**src/rtl/line_mem_scheduler.sv**
```systemverilog
// Arbitrates the single cacheline adaptor port among the data cache, instruction cache and
// next-line prefetcher (D > I > PF, with bounded starvation of I behind D).
module line_mem_scheduler #(
  parameter int unsigned STARVE_MAX = 4,
  parameter int unsigned ADDR_W     = 32,
  parameter int unsigned LINE_W     = 256
) (
  input  logic              clk,
  input  logic              rst,
  input  logic              fls_i,

  output logic              mem_read_o,
  output logic              mem_write_o,
  output logic [ADDR_W-1:0] mem_addr_o,
  output logic [LINE_W-1:0] mem_wdata_o,
  input  logic [LINE_W-1:0] mem_rdata_i,
  input  logic              mem_resp_i,

  input  logic              d_read_i,
  input  logic              d_write_i,
  input  logic [ADDR_W-1:0] d_addr_i,
  input  logic [LINE_W-1:0] d_wdata_i,
  output logic [LINE_W-1:0] d_rdata_o,
  output logic              d_resp_o,

  input  logic              i_read_i,
  input  logic [ADDR_W-1:0] i_addr_i,
  output logic [LINE_W-1:0] i_rdata_o,
  output logic              i_resp_o,

  input  logic              pf_req_i,
  input  logic [ADDR_W-1:0] pf_addr_i,
  output logic              pf_ack_o,
  output logic              pf_done_o,
  output logic [LINE_W-1:0] pf_rdata_o
);

  localparam int unsigned CntW = $clog2(STARVE_MAX + 2);
  localparam logic [CntW-1:0] StarveMax = CntW'(STARVE_MAX);

  typedef enum logic [1:0] {StIdle, StBusyD, StBusyI, StBusyPf} state_e;

  state_e          state_q;
  logic [CntW-1:0] starve_q;
  logic            discard_q;

  logic grant_d, grant_i, grant_pf;

  always_comb begin
    grant_d  = 1'b0;
    grant_i  = 1'b0;
    grant_pf = 1'b0;
    if (state_q == StIdle) begin
      if (i_read_i && (starve_q == StarveMax)) begin
        grant_i = 1'b1;
      end else if (d_read_i || d_write_i) begin
        grant_d = 1'b1;
      end else if (i_read_i) begin
        grant_i = 1'b1;
      end else if (pf_req_i && !fls_i) begin
        grant_pf = 1'b1;
      end
    end
  end

  assign pf_ack_o  = grant_pf & ~rst;
  assign d_resp_o  = (state_q == StBusyD) & mem_resp_i;
  assign i_resp_o  = (state_q == StBusyI) & mem_resp_i;
  // A flush in the completing cycle also suppresses delivery, not just an earlier one.
  assign pf_done_o = (state_q == StBusyPf) & mem_resp_i & ~discard_q & ~fls_i;

  assign d_rdata_o  = mem_rdata_i;
  assign i_rdata_o  = mem_rdata_i;
  assign pf_rdata_o = mem_rdata_i;

  always_ff @(posedge clk) begin
    if (rst) begin
      state_q     <= StIdle;
      starve_q    <= '0;
      discard_q   <= 1'b0;
      mem_read_o  <= 1'b0;
      mem_write_o <= 1'b0;
      mem_addr_o  <= '0;
      mem_wdata_o <= '0;
    end else begin
      unique case (state_q)
        StIdle: begin
          if (grant_d) begin
            state_q     <= StBusyD;
            mem_write_o <= d_write_i;
            mem_read_o  <= ~d_write_i;
            mem_addr_o  <= d_addr_i;
            mem_wdata_o <= d_wdata_i;
            if (!i_read_i) begin
              starve_q <= '0;
            end else if (starve_q != StarveMax) begin
              starve_q <= starve_q + 1'b1;
            end
          end else if (grant_i) begin
            state_q     <= StBusyI;
            mem_read_o  <= 1'b1;
            mem_write_o <= 1'b0;
            mem_addr_o  <= i_addr_i;
            mem_wdata_o <= '0;
            starve_q    <= '0;
          end else if (grant_pf) begin
            state_q     <= StBusyPf;
            mem_read_o  <= 1'b1;
            mem_write_o <= 1'b0;
            mem_addr_o  <= pf_addr_i;
            mem_wdata_o <= '0;
            starve_q    <= '0;
          end else if (!i_read_i) begin
            starve_q <= '0;
          end
        end
        StBusyD, StBusyI, StBusyPf: begin
          // The adaptor cannot abort, so a flush only marks the prefetch line as unwanted.
          if ((state_q == StBusyPf) && fls_i) begin
            discard_q <= 1'b1;
          end
          if (mem_resp_i) begin
            state_q     <= StIdle;
            mem_read_o  <= 1'b0;
            mem_write_o <= 1'b0;
            discard_q   <= 1'b0;
          end
        end
        default: begin
          state_q <= StIdle;
        end
      endcase
    end
  end

`ifndef SYNTHESIS
  d_rw_exclusive: assert property (@(posedge clk) disable iff (rst) !(d_read_i && d_write_i))
    else $error("data cache asserted read and write together");
`endif

endmodule

```
**config.mk**
```make
export PLATFORM = asap7
export DESIGN_NAME = line_mem_scheduler
export DESIGN_NICKNAME = d
export VERILOG_FILES = /design/src/rtl/line_mem_scheduler.sv
export SDC_FILE = /design/constraint.sdc
export NUM_CORES = 1
export LEC_CHECK = 0
export ABC_AREA = 1
export BUFFER_PORTS_ARGS = -buffer_cell BUFx2_ASAP7_75t_R
export CAP_MARGIN = 20
export CORE_AREA = 1 1 55.7 55.9
export CORNER = BC
export CTS_BUF_LIST = BUFx4_ASAP7_75t_R
export DETAILED_ROUTE_END_ITERATION = 7
export DIE_AREA = 0 0 56.7 56.9
export PLACE_DENSITY = 0.3
export SYNTH_ARGS = -nofsm -noshare
export SYNTH_HDL_FRONTEND = slang
export SYNTH_SLANG_ARGS = --single-unit
```
**constraint.sdc**
```tcl
# times in ps, capacitances in fF
create_clock -name clk -period 289 [get_ports clk]
set_input_delay 43.35 -clock clk [delete_from_list [all_inputs] [get_ports clk]]
set_output_delay 43.35 -clock clk [all_outputs]
set_load 5 [all_outputs]
```
Yosys cells after proc, flatten, opt, wreduce, memory -nomap -nowiden
Cells that the tools add are included.

Logic and storage cells: 80. Bits in latches: 0. Memory bits (read-only): 0. Memories: 0. Memory bits (writable): 0. Bits in registers: 296.

Multiplexer cells: 40. Multiply operators: 0. Equality and inequality tests: 9. Divide/modulo/power cells: 0. Magnitude comparators: 0. $add $sub $neg: 1. Bitwise gates (word level): 10. Shift operators: 0. Reduce and logical (&&, ||, !) cells: 13.

Operators by type and width (number): 256-bit 2-to-1 mux (3); 32-bit 2-to-1 mux (3); 1-bit 2-to-1 mux (21); 3-bit 2-to-1 mux (6); 2-bit 2-to-1 mux (4); 1-bit AND (6); 2-bit AND reduction (3); 2-bit == test (second input constant) (2); 4-bit by 1-bit != test with 1-bit output (second input constant) (1); 4-bit != test (second input constant) (1); 1-bit inverter (4); 1-bit one-hot mux with 2 select lines (2); 2-bit one-hot mux with 2 select lines (1); 3-bit by 1-bit adder with 3-bit output (second input constant) (1); 3-bit == test (second input constant) (1); 1-bit logical AND (3); 3-bit by 2-bit != test with 1-bit output (second input constant) (1); 3-bit != test (second input constant) (1); 3-bit AND reduction (1); 3-bit nonzero test (1); 3-bit OR reduction (1); 2-bit by 1-bit == test with 1-bit output (second input constant) (1); 2-bit logical NOT (1); 2-bit != test (second input constant) (1); 3 further kinds (3).

Logic depth before layout (Yosys ltp)
Gate-level depths: netlist of run 1.

Depth after elaboration: 11. Mapped depth: 10.

Worst setup path before layout of run 1
OpenSTA, ideal clock, no wires.

Path kind: reg-to-reg. Start point: reg state_q[0]. End point: reg mem_addr_o[22]. Period minus slack after synthesis: 225.7 ps. Arrival time: 210.4 ps. Setup slack: 63.3 ps. Stages on the path, launching flop included: 10. Path buffers: 2. Cell sequence: DFFHQNx1 -> NAND2x2 -> INVx1 -> OAI21x1 -> NAND2x2 -> NOR2x1 -> BUFx3 -> BUFx2 -> AO21x1 -> NOR2x1.

Word-level cells in the longest chain between the ends: 4. Elaborated cells on any way between the ends: 8. Classes of those cells: mux: 5; reduce/logical: 3.

Ends and longest elaborated chain: from (decl) (line 43) `state_e state_q;`; from (signal assigned) (line 78) `state_q <= StIdle;`; from (signal assigned) (line 89) `state_q <= StBusyD;`; from (signal assigned) (line 100) `state_q <= StBusyI;`; 2-bit logical NOT * (line 53, 86); 1-bit 2-to-1 mux (line 53) `if (state_q == StIdle) begin`; 3-bit nonzero test (no line) or 32-bit 2-to-1 mux (tied branches); 2-bit AND reduction (no line) or 32-bit 2-to-1 mux (tied branches); to (signal assigned) (line 92) `mem_addr_o <= d_addr_i;`; to (signal assigned) (line 103) `mem_addr_o <= i_addr_i;`; to (signal assigned) (line 110) `mem_addr_o <= pf_addr_i;`; to (decl) (line 14) `output logic [ADDR_W-1:0] mem_addr_o,`.

Mark *: on every way between the ends. The rest lies on a longest branch, timed or not. A chain may end at the register's enable or synchronous reset.

Final worst setup path of run 1
Start point: reg starve_q[0]. End point: reg mem_wdata_o[158].

Word-level cells in the longest chain between the ends: 6. Elaborated cells on any way between the ends: 12. Classes of those cells: eq/ne: 1; mux: 8; reduce/logical: 3.

Ends and longest elaborated chain: from (decl) (line 44) `logic [CntW-1:0] starve_q;`; from (signal assigned) (line 97) `starve_q <= starve_q + 1'b1;`; 3-bit == test * (line 54) `if (i_read_i && (starve_q == StarveMax)) begin`; 1-bit logical AND * (line 54); 1-bit 2-to-1 mux (line 54); 1-bit 2-to-1 mux (line 53); 3-bit nonzero test (no line) or 256-bit 2-to-1 mux (tied branches); 2-bit AND reduction (no line) or 256-bit 2-to-1 mux (tied branches); to (signal assigned) (line 93) `mem_wdata_o <= d_wdata_i;`; to (decl) (line 15) `output logic [LINE_W-1:0] mem_wdata_o,`.

Marks and branches as above.

==> results.txt, run 1 <==
In the routed design, unresolved DRC markers number 0. The detailed-router iteration count before antenna repair came out at 4. The number of storage elements in the synthesis netlist is 296. The checks that failed: negative hold slack. The relative contribution of sequential cells to total power was 33.6%.

The vertical extent of the die was 56.90 microns; the proportion of total power due to net switching was 36.76%. The longest individual stage delay on the worst path is 45 ps, and the cell leakage power is 204.6 nW. Once placement finished, the instance area stood at 261.4 sq um. For this design the top-level I/O count stands at 1678. Summing every instance area after synthesis gives 253.0 sq um. Final period utilization: 97.18%. The critical path goes through NAND2x1, NOR2x1, NOR3x2, BUFx6f, BUFx6f, BUFx6f, AOI22x1, NOR2x1.

Each instance of the synthesized netlist takes up on average 0.1105 sq um. The worst hold slack after final layout came out at -26.16 ps. The detailed router placed 23530 vias in this run. The number of setup violations in the final report is 0, and the final antenna diode count is 0. The number of global-route vias before repair came out at 19130. Measured along the x axis, the die boundary spans 56.70 microns. After layout, the worst setup slack is 8.143 ps. STA classifies the critical path startpoint as a flop.

The total buffers and inverters traversed by the critical path was 3. TritonCTS built the clock tree. The worst-case IR drop observed on VDD is 3.043 mV. The post-layout instance area was 364.8 sq um.

Registers take 86.33 sq um. Counting every net in the synthesized netlist gives 2906. Counting every instance in the synthesized netlist gives 2290.

The switching component of the power came out at 1.989 mW. Sequential elements use 34.12% of the synthesized area. The total CTS buffers is 71. The flow ran to the end, but the final reports show violations. Setup repair after global routing could not meet its margin everywhere. By instance count, the cell type seen most on the critical path is BUFx6f.

Of the total synthesized cell area, the portion taken by XOR and XNOR cells is 0.1268%. Wire length of the first global-routing pass: 18960 microns. Using the TritonRoute via totals, the vias-per-cell ratio works out to 5.721.

Relative to the synthesized area, the layout overhead comes to 44.19%. The logs give 240 for the number of violations reported at the end of detailed-routing iteration 0 and 63 for the count of final hold-check violations. Setup slack at placement: 4.510 ps. The logs give 89.10 sq um for the multi-input combinational cell area and 365 ps for the arrival time of data at the critical path endpoint. Leaving out fill and tap cells, the most frequent cell in the layout is BUFx2.

The fraction of the mapped netlist area in compound gates is 19.16%. The cell sitting at the root of the clock tree is a BUFx4. Synthesis instantiated 21 different standard cells from the library. Count of nets after finishing: 4083. STA classifies the critical path endpoint as a flop.

Input and output buffers added on the ports amount to 653. The logs give 0.5622 for the routability congestion estimate from global placement and 57.46% for the normalized max-slew margin. The smallest clock period supported by the final layout is computed as 280.9 ps. For this design the ratio of total power to cell area is 14840 mW/mm^2. Leaving out fill and tap cells, the most frequent cells in the layout are BUFx2 (1907), NOR2x1 (327), INVx1 (300).

At the pin with the least slew margin, the transition time is 136.1 ps. On the final layout, the worst clock skew is 6.919 ps. The maximum number of pins on one net before global-route repair is 45. The overall fraction of global-route tracks in use was 5.498%. The CTS sink count is 296, and the core footprint is 0.002995 sq mm.

Of the total power, combinational logic draws 39.2%. Clock-pin slew was measured on the worst setup and hold paths at 13 ps. The category of the most critical setup path was flop to flop.

For the max-slew violation count, the log shows 0. The fraction of layout instances using a drive strength above 1 works out to 60.11%. Top cell family by delay on the critical path: buffers and inverters.

Across the run, the number of max-cap violations was 0. The logs give 374 ps for the required time reported for the critical path endpoint and 0 for the overall overflow remaining after global route. Setup TNS: 0 ps.

Once the floorplan was initialized, standard cells occupied 8.446% of the core. Internal power comes to 3.423 mW. The area share of and/or/nand/nor cells after synthesis came out at 15.79%. For the count of fill cells added during filler insertion, the log shows 12200. Total power for the finished layout comes to 5.412 mW. Antenna violation net count after detailed routing: 0. Row generation in the floorplan step produced 203 rows. The tightest min-delay check is of the primary input to flop type. The die covers 0.003226 sq mm. Static timing analysis puts the maximum clock frequency at 3561 MHz.

The tools report the number of buffers on the longest clock path as 4. Dividing the detail-routed wire length by the instance count gives 3.817 microns. The run gives 15700 microns as the aggregate routed wire length. The H-tree was split into 3 levels. Clock latency on the worst-skew pair, taken at its later pin, is 98 ps. The maximum fanout along the worst path is 30.

The synthesized-area fraction occupied by adder cells is 0%. Summed over all nets, the half-perimeter wirelength after detailed placement is 13010 microns. The clock network burns 27.2% of the power.

After synthesis, the largest family of logic cells by area is buffers and inverters. The synthesis warning total was 1. The cell with the largest stage delay on the worst path was DFFHQNx1.
==> cell usage after synthesis <==
| library cell | number | area share [%] |
|---|---|---|
| BUFx4 | 1 | 0.040 |
| AND5x1 | 1 | 0.046 |
| AOI22x1 | 256 | 15 |
| DFFHQNx1 | 296 | 34 |
| XOR2x2 | 2 | 0.13 |
| OAI21x1 | 33 | 1.5 |
| AND3x1 | 6 | 0.21 |
| NAND2x2 | 2 | 0.12 |
| NAND3x1 | 4 | 0.25 |
| INVx1 | 302 | 5.2 |
| OA211x2 | 1 | 0.046 |
| OR2x2 | 1 | 0.035 |
| BUFx5 | 1 | 0.046 |
| AOI211x1 | 1 | 0.069 |
| NAND2x1 | 106 | 3.7 |
| NOR2x1 | 328 | 11 |
| AOI21x1 | 36 | 1.7 |
| NOR3x1 | 2 | 0.13 |
| BUFx3 | 30 | 1.0 |
| BUFx2 | 849 | 24 |
| AO21x1 | 32 | 1.1 |
==> final timing paths <==
| path | start | to | depth (start not counted) | slack (ps) |
|---|---|---|---|---|
| worst max register to register | starve_q[0]$_SDFFE_PP0P_ | mem_wdata_o[158]$_SDFFE_PP0P_ | 8 | 8 |
| worst min register to register | mem_wdata_o[136]$_SDFFE_PP0P_ | mem_wdata_o[136]$_SDFFE_PP0P_ | 3 | 44 |
| worst min-delay path | i_addr_i[23] | mem_addr_o[23]$_SDFFE_PP0P_ | 5 | -26 |
| worst max-delay path | starve_q[0]$_SDFFE_PP0P_ | mem_wdata_o[158]$_SDFFE_PP0P_ | 8 | 8 |
==> repair_timing <==
action	CTS	global route
endpoints found under the hold margin	296	295
pin swaps	4	6
gates resized for setup	8	6
setup buffers	1	8
setup endpoints to repair	2	108
hold buffers	570	687
==> power by group through the flow <==
stage / Clock [mW] / Sequential, mW / Combinational (mW)
2_1_floorplan: 0 / 1.86 / 1.71
3_3_place_gp: 0 / 1.86 / 1.70
3_5_place_dp: 0 / 1.86 / 1.69
4_1_cts: 1.54 / 1.82 / 1.91
5_1_grt: 1.61 / 1.82 / 2.25
6_report: 1.47 / 1.82 / 2.12
==> sequential cells by signal, summed over array words and instances (netlist names) <==
signal and cells:
mem_wdata_o 256, mem_addr_o 32, starve_q 3, state_q 2
discard_q 1, mem_read_o 1, mem_write_o 1
==> cell type report <==
class                      count  area share, %
tap                          611          4.884
inverter                     302          3.633
multi-input combinational    811          24.43
clock buffer                  92          2.574
sequential                   296          23.67
timing repair buffer        1985          40.55
clock inverter                16         0.2678
==> worst min-delay path, cell delays in order <==
cell and delay [ps]:
BUFx2 11, NAND2x1 9, AOI21x1 7, NOR2x1 7
NOR2x1 8
==> cell families after synthesis <==
logic type      after synthesis
flops                       296
simple gates                450
buf+inv                    1183
compound gates              359
xor+xnor                      2
==> metal layers <==
layer  up-vias  GRT usage, %  wire [microns]
M5         524         3.033            1452
M3        1478         6.526            4580
M1        8705             -               -
M6          26         2.811             786
M2       11580         10.26            5404
M7           -        0.1008              36
M4        1218         6.716            3440
==> through the flow <==
step	utilization [%]	std cells
6_report	12.18	4113
5_1_grt	12.18	4113
4_1_cts	10.47	3418
3_5_place_dp	8.726	2739
3_3_place_gp	8.726	2739
2_1_floorplan	-	2290
Note: power is estimated with default switching activity, not from simulation.
==> inputs of run 2 (changes only) <==
==> constraint.sdc (replaced) <==
# times in ps, capacitances in fF
create_clock -name clk -period 289 [get_ports clk]
set_input_delay 43.35 -clock clk [delete_from_list [all_inputs] [get_ports clk]]
set_output_delay 43.35 -clock clk [all_outputs]
set_load 2 [all_outputs]
==> results.txt, run 2 (synthesis gave the netlist of run 1 again) <==
The post-layout minimum cycle time was 300.9 ps (was 280.9 ps); the aggregate routed wire length was 15780 microns (was 15700 microns). The count of fill cells added during filler insertion is 12250 (was 12200). The tools report the endpoint of the most critical setup path as mem_wdata_o[163]$_SDFFE_PP0P_ (was mem_wdata_o[158]$_SDFFE_PP0P_).

The clock root buffer is BUFx4 (unchanged). The number of I/O port buffers works out to 653 (unchanged). Max-slew violation count: 0 (unchanged).

The routability congestion estimate from global placement was 0.5534 (was 0.5622). The total power per unit cell area came out at 14590 mW/mm^2 (was 14840 mW/mm^2). The number of flip-flops in the largest register is 256 (unchanged). The tools report the kind of end point of the critical path as a flop (unchanged). The setup clock skew after layout was 7.496 ps (was 6.919 ps); the maximum fanout along the worst path was 40 (was 30). Category of the most critical setup path: flop to flop (unchanged). The area of the die is 0.003226 sq mm (unchanged), and the area growth from synthesis to layout is 44.50% (was 44.19%).

For the number of maximum-capacitance violations, the log shows 0 (unchanged). The deepest level of the CTS H-tree is 3 (unchanged), and the setup TNS is -93.93 ps (was 0 ps). The number of setup violations in the final report was 17 (was 0); the wire length of the first global-routing pass was 19050 microns (was 18960 microns).

The normalized max-slew margin was 20.83% (was 57.46%); the minimum setup slack among reg-to-reg paths was -12 ps (was 8 ps). The run gives 0 (unchanged) as the overall overflow remaining after global route. The transition at the pin with the smallest max-transition slack is 253.3 ps (was 136.1 ps).

The final period utilization was 104.1% (was 97.18%). The worst setup path startpoint is state_q[0]$_SDFFE_PP0P_ (was starve_q[0]$_SDFFE_PP0P_). Source-to-sink clock delay at the later pin of the worst-skew pair: 99 ps (was 98 ps). The worst voltage drop across the vdd grid is 3.433 mV (was 3.043 mV), and the final antenna diode count is 0 (unchanged). The number of global-route vias before repair came out at 19110 (was 19130). The most frequent standard cell in the layout excluding fill and tap cells is BUFx2 (unchanged). Setup repair after global routing could not meet its margin everywhere. CTS sink count: 296 (unchanged). The launch instance of the worst min-delay path is d_addr_i[14] (was i_addr_i[23]).

The antenna violation net count after detailed routing is 0 (unchanged). Commonest non-fill, non-tap cells in the layout: BUFx2 (1902), NOR2x1 (326), INVx1 (299) (was BUFx2 (1907), NOR2x1 (327), INVx1 (300)). The vertical extent of the die was 56.90 microns (unchanged); the count of final hold-check violations was 35 (was 63).

The logs give 86.33 sq um (unchanged) for the register cell area after layout and 208.7 nW (was 204.6 nW) for the cell leakage power. The number of standard-cell rows in the floorplan came out at 203 (unchanged). Violations in the final reports: negative hold slack, negative setup slack (was negative hold slack).

The maximum number of pins on one net before global-route repair was 71 (was 45). The class of the most critical hold timing path is primary input to flop (unchanged). The arrival time of data at the critical path endpoint came out at 392 ps (was 365 ps). TritonCTS built the clock tree. The tools report the total CTS buffers as 73 (was 71).

The tools report the number of violations reported at the end of detailed-routing iteration 0 as 188 (was 240). The detailed-router iteration count before antenna repair was 4 (unchanged). Regs by FF count: mem_wdata_o x256, mem_addr_o x32, starve_q x3 (unchanged). The average detailed-routed wire length per instance works out to 3.831 microns (was 3.817 microns). The flow ran to the end, but the final reports show violations. The worst reg-to-reg path cell count came out at 9 (was 8).

The tools report the core footprint as 0.002995 sq mm (unchanged). Capturing point of the worst reg2reg path: mem_wdata_o[163]$_SDFFE_PP0P_ (was mem_wdata_o[158]$_SDFFE_PP0P_). The required time reported for the critical path endpoint is 380 ps (was 374 ps), and the number of I/O pins is 1678 (unchanged). The run gives -11.92 ps (was 8.143 ps) as the smallest setup slack after layout. The logs give 0 (unchanged) for the DRC violation count after routing and 23710 (was 23530) for the overall via count from detail_route. The tools report the start of the worst register-to-register path as state_q[0]$_SDFFE_PP0P_ (was starve_q[0]$_SDFFE_PP0P_). The highest achievable clock rate is 3323 MHz (was 3561 MHz), and the starting utilization of the core area is 8.446% (unchanged). The logs give 89.16 sq um (was 89.10 sq um) for the multi-input combinational cell area and 13020 microns (was 13010 microns) for the HPWL after detailed placement. The register containing the most flip-flops in the final layout was mem_wdata_o (unchanged). The launching element type of the critical path was a flop (unchanged).

Worst hold slack after final layout: -27.50 ps (was -26.16 ps). The count of nets after finishing was 4093 (was 4083); the overall fraction of global-route tracks in use was 5.541% (was 5.498%). The fraction of layout instances using a drive strength above 1 was 60.23% (was 60.11%); the clock transition at the register clock pins on the worst setup and hold paths after CTS was 15 ps (was 13 ps). The width of the chip was 56.70 microns (unchanged). The routed via count divided by cell count is 5.756 (was 5.721).

The number of buffers on the longest clock path was 4 (unchanged).
run 2: cell types whose count changed in the layout (fill, tap and decap cells not counted), sizes merged:
| cell | previous run | this run |
|---|---|---|
| INV | 318 | 320 |
| BUF | 2077 | 2081 |
run 2: worst min path at each step:
stage | cells after the start | endpoint | slack, ps
2_1_floorplan | 2 | mem_addr_o[0]$_SDFFE_PP0P_ | 44
3_3_place_gp | 3 | mem_wdata_o[106]$_SDFFE_PP0P_ | 44
3_5_place_dp | 3 | mem_wdata_o[51]$_SDFFE_PP0P_ | 44
4_1_cts | 3 | mem_wdata_o[120]$_SDFFE_PP0P_ | -54
5_1_grt | 5 | mem_addr_o[11]$_SDFFE_PP0P_ | -44
6_report | 5 | mem_addr_o[14]$_SDFFE_PP0P_ | -28
run 2: worst max-delay path: stages, from the launching register on:
cell and delay, ps:
DFFHQNx1 48, NAND2x2 19, BUFx6f 18, NOR3x2 16, BUFx6f 20, BUFx6f 19
AOI22x1 29, BUFx2 20, NOR2x1 6, BUFx2 15
run 2: through the flow:
step	cell area (sq um)	util (%)	worst slack, ps	power (mW)	cells
after CTS	313.5	10.47	-6.555	5.125	3419
after global placement	261.5	8.730	20.50	3.392	2741
after floorplan	253.0	-	63.32	3.163	2290
after global routing	365.6	12.20	-3.507	5.624	4119
final	365.6	12.20	-11.92	5.335	4119
after detailed placement	261.5	8.730	23.01	3.389	2741
run 2: repair_timing:
item                                    4_1_cts  5_1_grt
endpoints found under the setup margin        2       88
endpoints found under the hold margin       296      296
hold buffers                                571      687
gates resized for setup                       1       16
setup buffers                                 1       18
pin swaps                                     1       11
run 2: layout make-up:
class                      instances  share of cell area, %
clock inverter                    18                 0.3151
multi-input combinational        811                  24.39
sequential                       296                  23.62
inverter                         302                  3.629
timing repair buffer            1993                  40.72
tap                              611                  4.874
clock buffer                      88                  2.457
run 2: metal layers:
layer  routed length, microns  share of wire [%]  vias to the layer above  global-route usage [%]
M2                       5495                 35                    11640                   10.36
M6                        767                4.9                       42                   2.693
M7                         37               0.23                        -                  0.1008
M5                       1466                9.3                      524                   3.100
M4                       3409                 22                     1275                   6.757
M3                       4605                 29                     1503                   6.601
M1                          -                  -                     8721                       -
run 2: where the power goes:
group          switching (mW)  total (mW)  internal [mW]
clock                   0.710        1.45          0.741
combinational            1.10        2.07          0.972
sequential             0.0500        1.82           1.77
==> inputs of run 3 (changes only) <==
--- a/config.mk
+++ b/config.mk
@@ -5,14 +5,13 @@
 export SDC_FILE = /design/constraint.sdc
 export NUM_CORES = 1
 export LEC_CHECK = 0
-export ABC_AREA = 1
 export BUFFER_PORTS_ARGS = -buffer_cell BUFx2_ASAP7_75t_R
 export CAP_MARGIN = 20
-export CORE_AREA = 1 1 55.7 55.9
+export CORE_AREA = 1 1 56.7 56.9
 export CORNER = BC
 export CTS_BUF_LIST = BUFx4_ASAP7_75t_R
 export DETAILED_ROUTE_END_ITERATION = 7
-export DIE_AREA = 0 0 56.7 56.9
+export DIE_AREA = 0 0 57.7 57.9
 export PLACE_DENSITY = 0.3
 export SYNTH_ARGS = -nofsm -noshare
 export SYNTH_HDL_FRONTEND = slang
==> results.txt, run 3 <==
Number of maximum-capacitance violations: 0 (unchanged). The tools report the start of the worst register-to-register path as state_q[0]$_SDFFE_PP0P_ (unchanged). Top cells by area, synth: DFFHQNx1 (36%), BUFx2 (25%), AO22x1 (12%), AND2x2 (8.1%), INVx1 (5.4%) (was DFFHQNx1 (34%), BUFx2 (24%), AOI22x1 (15%), NOR2x1 (11%), INVx1 (5.2%)). The area growth from synthesis to layout came out at 42.00% (was 44.50%). The kind of end point of the critical path is a flop (unchanged). Arrival time of data at the critical path endpoint: 397 ps (was 392 ps). The number of violations reported at the end of detailed-routing iteration 0 came out at 254 (was 188).

The tools report the starting utilization of the core area as 7.816% (was 8.446%). The run gives 23230 (was 23710) as the overall via count from detail_route. The post-layout minimum cycle time was 306.3 ps (was 300.9 ps); the total power per unit cell area was 14530 mW/mm^2 (was 14590 mW/mm^2). The minimum setup slack among reg-to-reg paths came out at -17 ps (was -12 ps).

TritonCTS built the clock tree. The normalized max-slew margin is 27.72% (was 20.83%). The clock transition at the register clock pins on the worst setup and hold paths after CTS was 15 ps (about the same); the share of the synthesized area in the top cell type was 35.66% (was 34.12%). The gate count of the mapped netlist is 2157 (was 2290), and the aggregate routed wire length is 16500 microns (was 15780 microns). The max-slew violation count was 0 (unchanged). Transition at the pin with the smallest max-transition slack: 231.3 ps (was 253.3 ps). Most used standard cell by instance count after synthesis: BUFx2 (unchanged). The number of cells traversed by the worst hold path came out at 3 (was 5). The class of the most critical hold timing path was primary input to flop (unchanged). The worst voltage drop across the vdd grid came out at 2.519 mV (was 3.433 mV). Violations in the final reports: negative hold slack, negative setup slack (unchanged). The logs give 96 ps (was 99 ps) for the source-to-sink clock delay at the later pin of the worst-skew pair and 0 (unchanged) for the antenna violation net count after detailed routing. For the worst hold slack after final layout, the log shows -25.99 ps (was -27.50 ps). The run gives 0.003097 sq mm (was 0.002995 sq mm) as the core footprint.

The cell type with the highest aggregate area in the netlist is DFFHQNx1 (unchanged). The launching element type of the critical path was a flop (unchanged). The run gives 3897 (was 4119) as the non-filler instance count after layout.

Capturing point of the worst reg2reg path: mem_wdata_o[237]$_SDFFE_PP0P_ (was mem_wdata_o[163]$_SDFFE_PP0P_). The launch instance of the worst min-delay path was i_addr_i[16] (was d_addr_i[14]). Top cells by count, synth: BUFx2 (829), INVx1 (300), DFFHQNx1 (296) (was BUFx2 (849), NOR2x1 (328), INVx1 (302)). The run gives 1678 (unchanged) as the number of I/O pins. The logs give 21 (was 35) for the count of final hold-check violations and 13580 microns (was 13020 microns) for the HPWL after detailed placement.

The sequential area share after synthesis is 35.66% (was 34.12%). The logs give 95 (was 71) for the maximum number of pins on one net before global-route repair and 71 (was 73) for the total CTS buffers. The fraction of layout instances using a drive strength above 1 came out at 72.44% (was 60.23%).

The net count after synthesis was 2773 (was 2906). The average cell area after synthesis was 0.1122 sq um (was 0.1105 sq um). Category of the most critical setup path: flop to flop (unchanged).

The number of setup violations in the final report is 67 (was 17), and the detailed-router iteration count before antenna repair is 4 (unchanged). The smallest setup slack after layout was -17.32 ps (was -11.92 ps); the vertical extent of the die was 57.90 microns (was 56.90 microns). Commonest non-fill, non-tap cells in the layout: BUFx2 (1846), INVx1 (299), DFFHQNx1 (294) (was BUFx2 (1902), NOR2x1 (326), INVx1 (299)). The width of the chip works out to 57.70 microns (was 56.70 microns). The CTS sink count was 296 (unchanged). The number of I/O port buffers is 653 (unchanged). Average detailed-routed wire length per instance: 4.233 microns (was 3.831 microns).

Regs by FF count: mem_wdata_o x256, mem_addr_o x32, starve_q x3 (unchanged). The overall overflow remaining after global route was 0 (unchanged); the required time reported for the critical path endpoint was 379 ps (was 380 ps). The DRC violation count after routing was 0 (unchanged); the number of cells in the design after placement was 2586 (was 2741). The overall fraction of global-route tracks in use came out at 5.604% (was 5.541%). The deepest level of the CTS H-tree is 3 (unchanged), and the number of distinct standard cells referenced by the synthesized netlist is 30 (was 21). The most frequent standard cell in the layout excluding fill and tap cells was BUFx2 (unchanged). The number of standard-cell rows in the floorplan came out at 206 (was 203). The run gives 18170 (was 19110) as the number of global-route vias before repair. The routed via count divided by cell count was 5.961 (was 5.756); the number of buffers on the longest clock path was 4 (unchanged).

The logs give 19800 microns (was 19050 microns) for the wire length of the first global-routing pass and 242.0 sq um (was 253.0 sq um) for the cell area after technology mapping. The routability congestion estimate from global placement came out at 0.5654 (was 0.5534). The tools report the clock root buffer as BUFx4 (unchanged). The worst reg-to-reg path cell count works out to 8 (was 9). The final antenna diode count is 0 (unchanged). The flow ran to the end, but the final reports show violations.

The highest achievable clock rate came out at 3265 MHz (was 3323 MHz). The run gives 3854 (was 4093) as the count of nets after finishing. The number of flip-flops in the largest register works out to 256 (unchanged). The run gives 197.3 nW (was 208.7 nW) as the cell leakage power.

The fraction of synthesis flops using an asynchronous set or reset pin was 0% (unchanged); the area of the die was 0.003341 sq mm (was 0.003226 sq mm). The count of fill cells added during filler insertion came out at 12370 (was 12250). The flip-flop cell with the highest count after synthesis was DFFHQNx1 (unchanged).

The number of storage elements in the synthesis netlist is 296 (unchanged). The maximum fanout along the worst path is 94 (was 40). The final period utilization came out at 106.0% (was 104.1%). The register containing the most flip-flops in the final layout was mem_wdata_o (unchanged). The tools report the capture endpoint of the worst hold path as mem_addr_o[16]$_SDFFE_PP0P_ (was mem_addr_o[14]$_SDFFE_PP0P_). The synthesis warning total was 1 (unchanged). The run gives 4.997 ps (was 7.496 ps) as the setup clock skew after layout.
[run 3: how the worst max path moves through the flow]
stage                                       start                       endpoint  cells past startpoint
after detailed placement  state_q[0]$_SDFFE_PP0P_     mem_addr_o[0]$_SDFFE_PP0P_                      5
after CTS                 state_q[1]$_SDFFE_PP0P_                       pf_ack_o                      5
after global placement    state_q[0]$_SDFFE_PP0P_     mem_addr_o[0]$_SDFFE_PP0P_                      5
final                     state_q[0]$_SDFFE_PP0P_  mem_wdata_o[237]$_SDFFE_PP0P_                      8
after global routing      state_q[0]$_SDFFE_PP0P_   mem_wdata_o[31]$_SDFFE_PP0P_                      7
after floorplan           state_q[0]$_SDFFE_PP0P_    mem_addr_o[21]$_SDFFE_PP0P_                      7
[run 3: area by class of cell]
cell class | count | area (sq um) | share of cell area, %
inverter | 300 | 13.15 | 3.827
sequential | 296 | 86.34 | 25.12
tap | 620 | 18.08 | 5.260
clock inverter | 13 | 0.8019 | 0.2333
clock buffer | 99 | 10.10 | 2.940
timing repair buffer | 1886 | 138.9 | 40.42
multi-input combinational | 683 | 76.30 | 22.20
[run 3: routing by layer]
layer / GRT usage [%] / part of all wire [%] / routed length (microns) / vias to the layer above
M7: 0.003289 / 0.048 / 8 / -
M6: 2.980 / 5.6 / 925 / 58
M5: 3.045 / 8.8 / 1446 / 587
M4: 8.206 / 25 / 4117 / 1215
M3: 6.889 / 30 / 4960 / 1554
M2: 8.952 / 31 / 5038 / 11580
M1: - / - / - / 8240
[run 3: power by group]
part | internal (mW) | switching (mW)
logic | 0.950 | 0.741
registers | 1.74 | 0.0392
clock network | 0.821 | 0.703
total | 3.51 | 1.48
[run 3: cell families (layout without fill, tap and decap cells)]
family / count (synthesis) / in the layout / share of synthesized area [%]
flops: 296 / 296 / 35.66
compound gates: 402 / 402 / 20.32
xor+xnor: 1 / 1 / 0.06627
buf+inv: 1178 / 2298 / 32.87
simple gates: 280 / 280 / 11.08
[run 3: what timing repair did]
action / CTS / global route
endpoints found under the setup margin: 1 / 81
pin swaps: 1 / 8
hold buffers: 543 / 652
resized for setup: 7 / 11
hold endpoints to repair: 296 / 176
setup buffers: 4 / 0
gates cloned: 1 / 0
[run 3: through the flow]
stage	utilization [%]	setup slack (ps)	area, sq um	total power, mW	setup TNS, ps
global route	11.10	-26.47	343.7	5.240	-1233
finish	11.10	-17.32	343.7	4.994	-674.3
floorplan	-	95.36	242.0	2.911	0
CTS	9.564	1.127	296.1	4.787	0
global placement	7.911	37.15	245.0	3.010	0
detailed placement	7.911	36.81	245.0	3.006	0
[run 3: critical path, cell delays in order, from the launching register on]
cell and delay (ps):
DFFHQNx2 43, BUFx3 20, OA211x2 28, OA31x2 33
BUFx12f 21, AO22x1 49, BUFx2 14, AND2x2 13
BUFx2 13
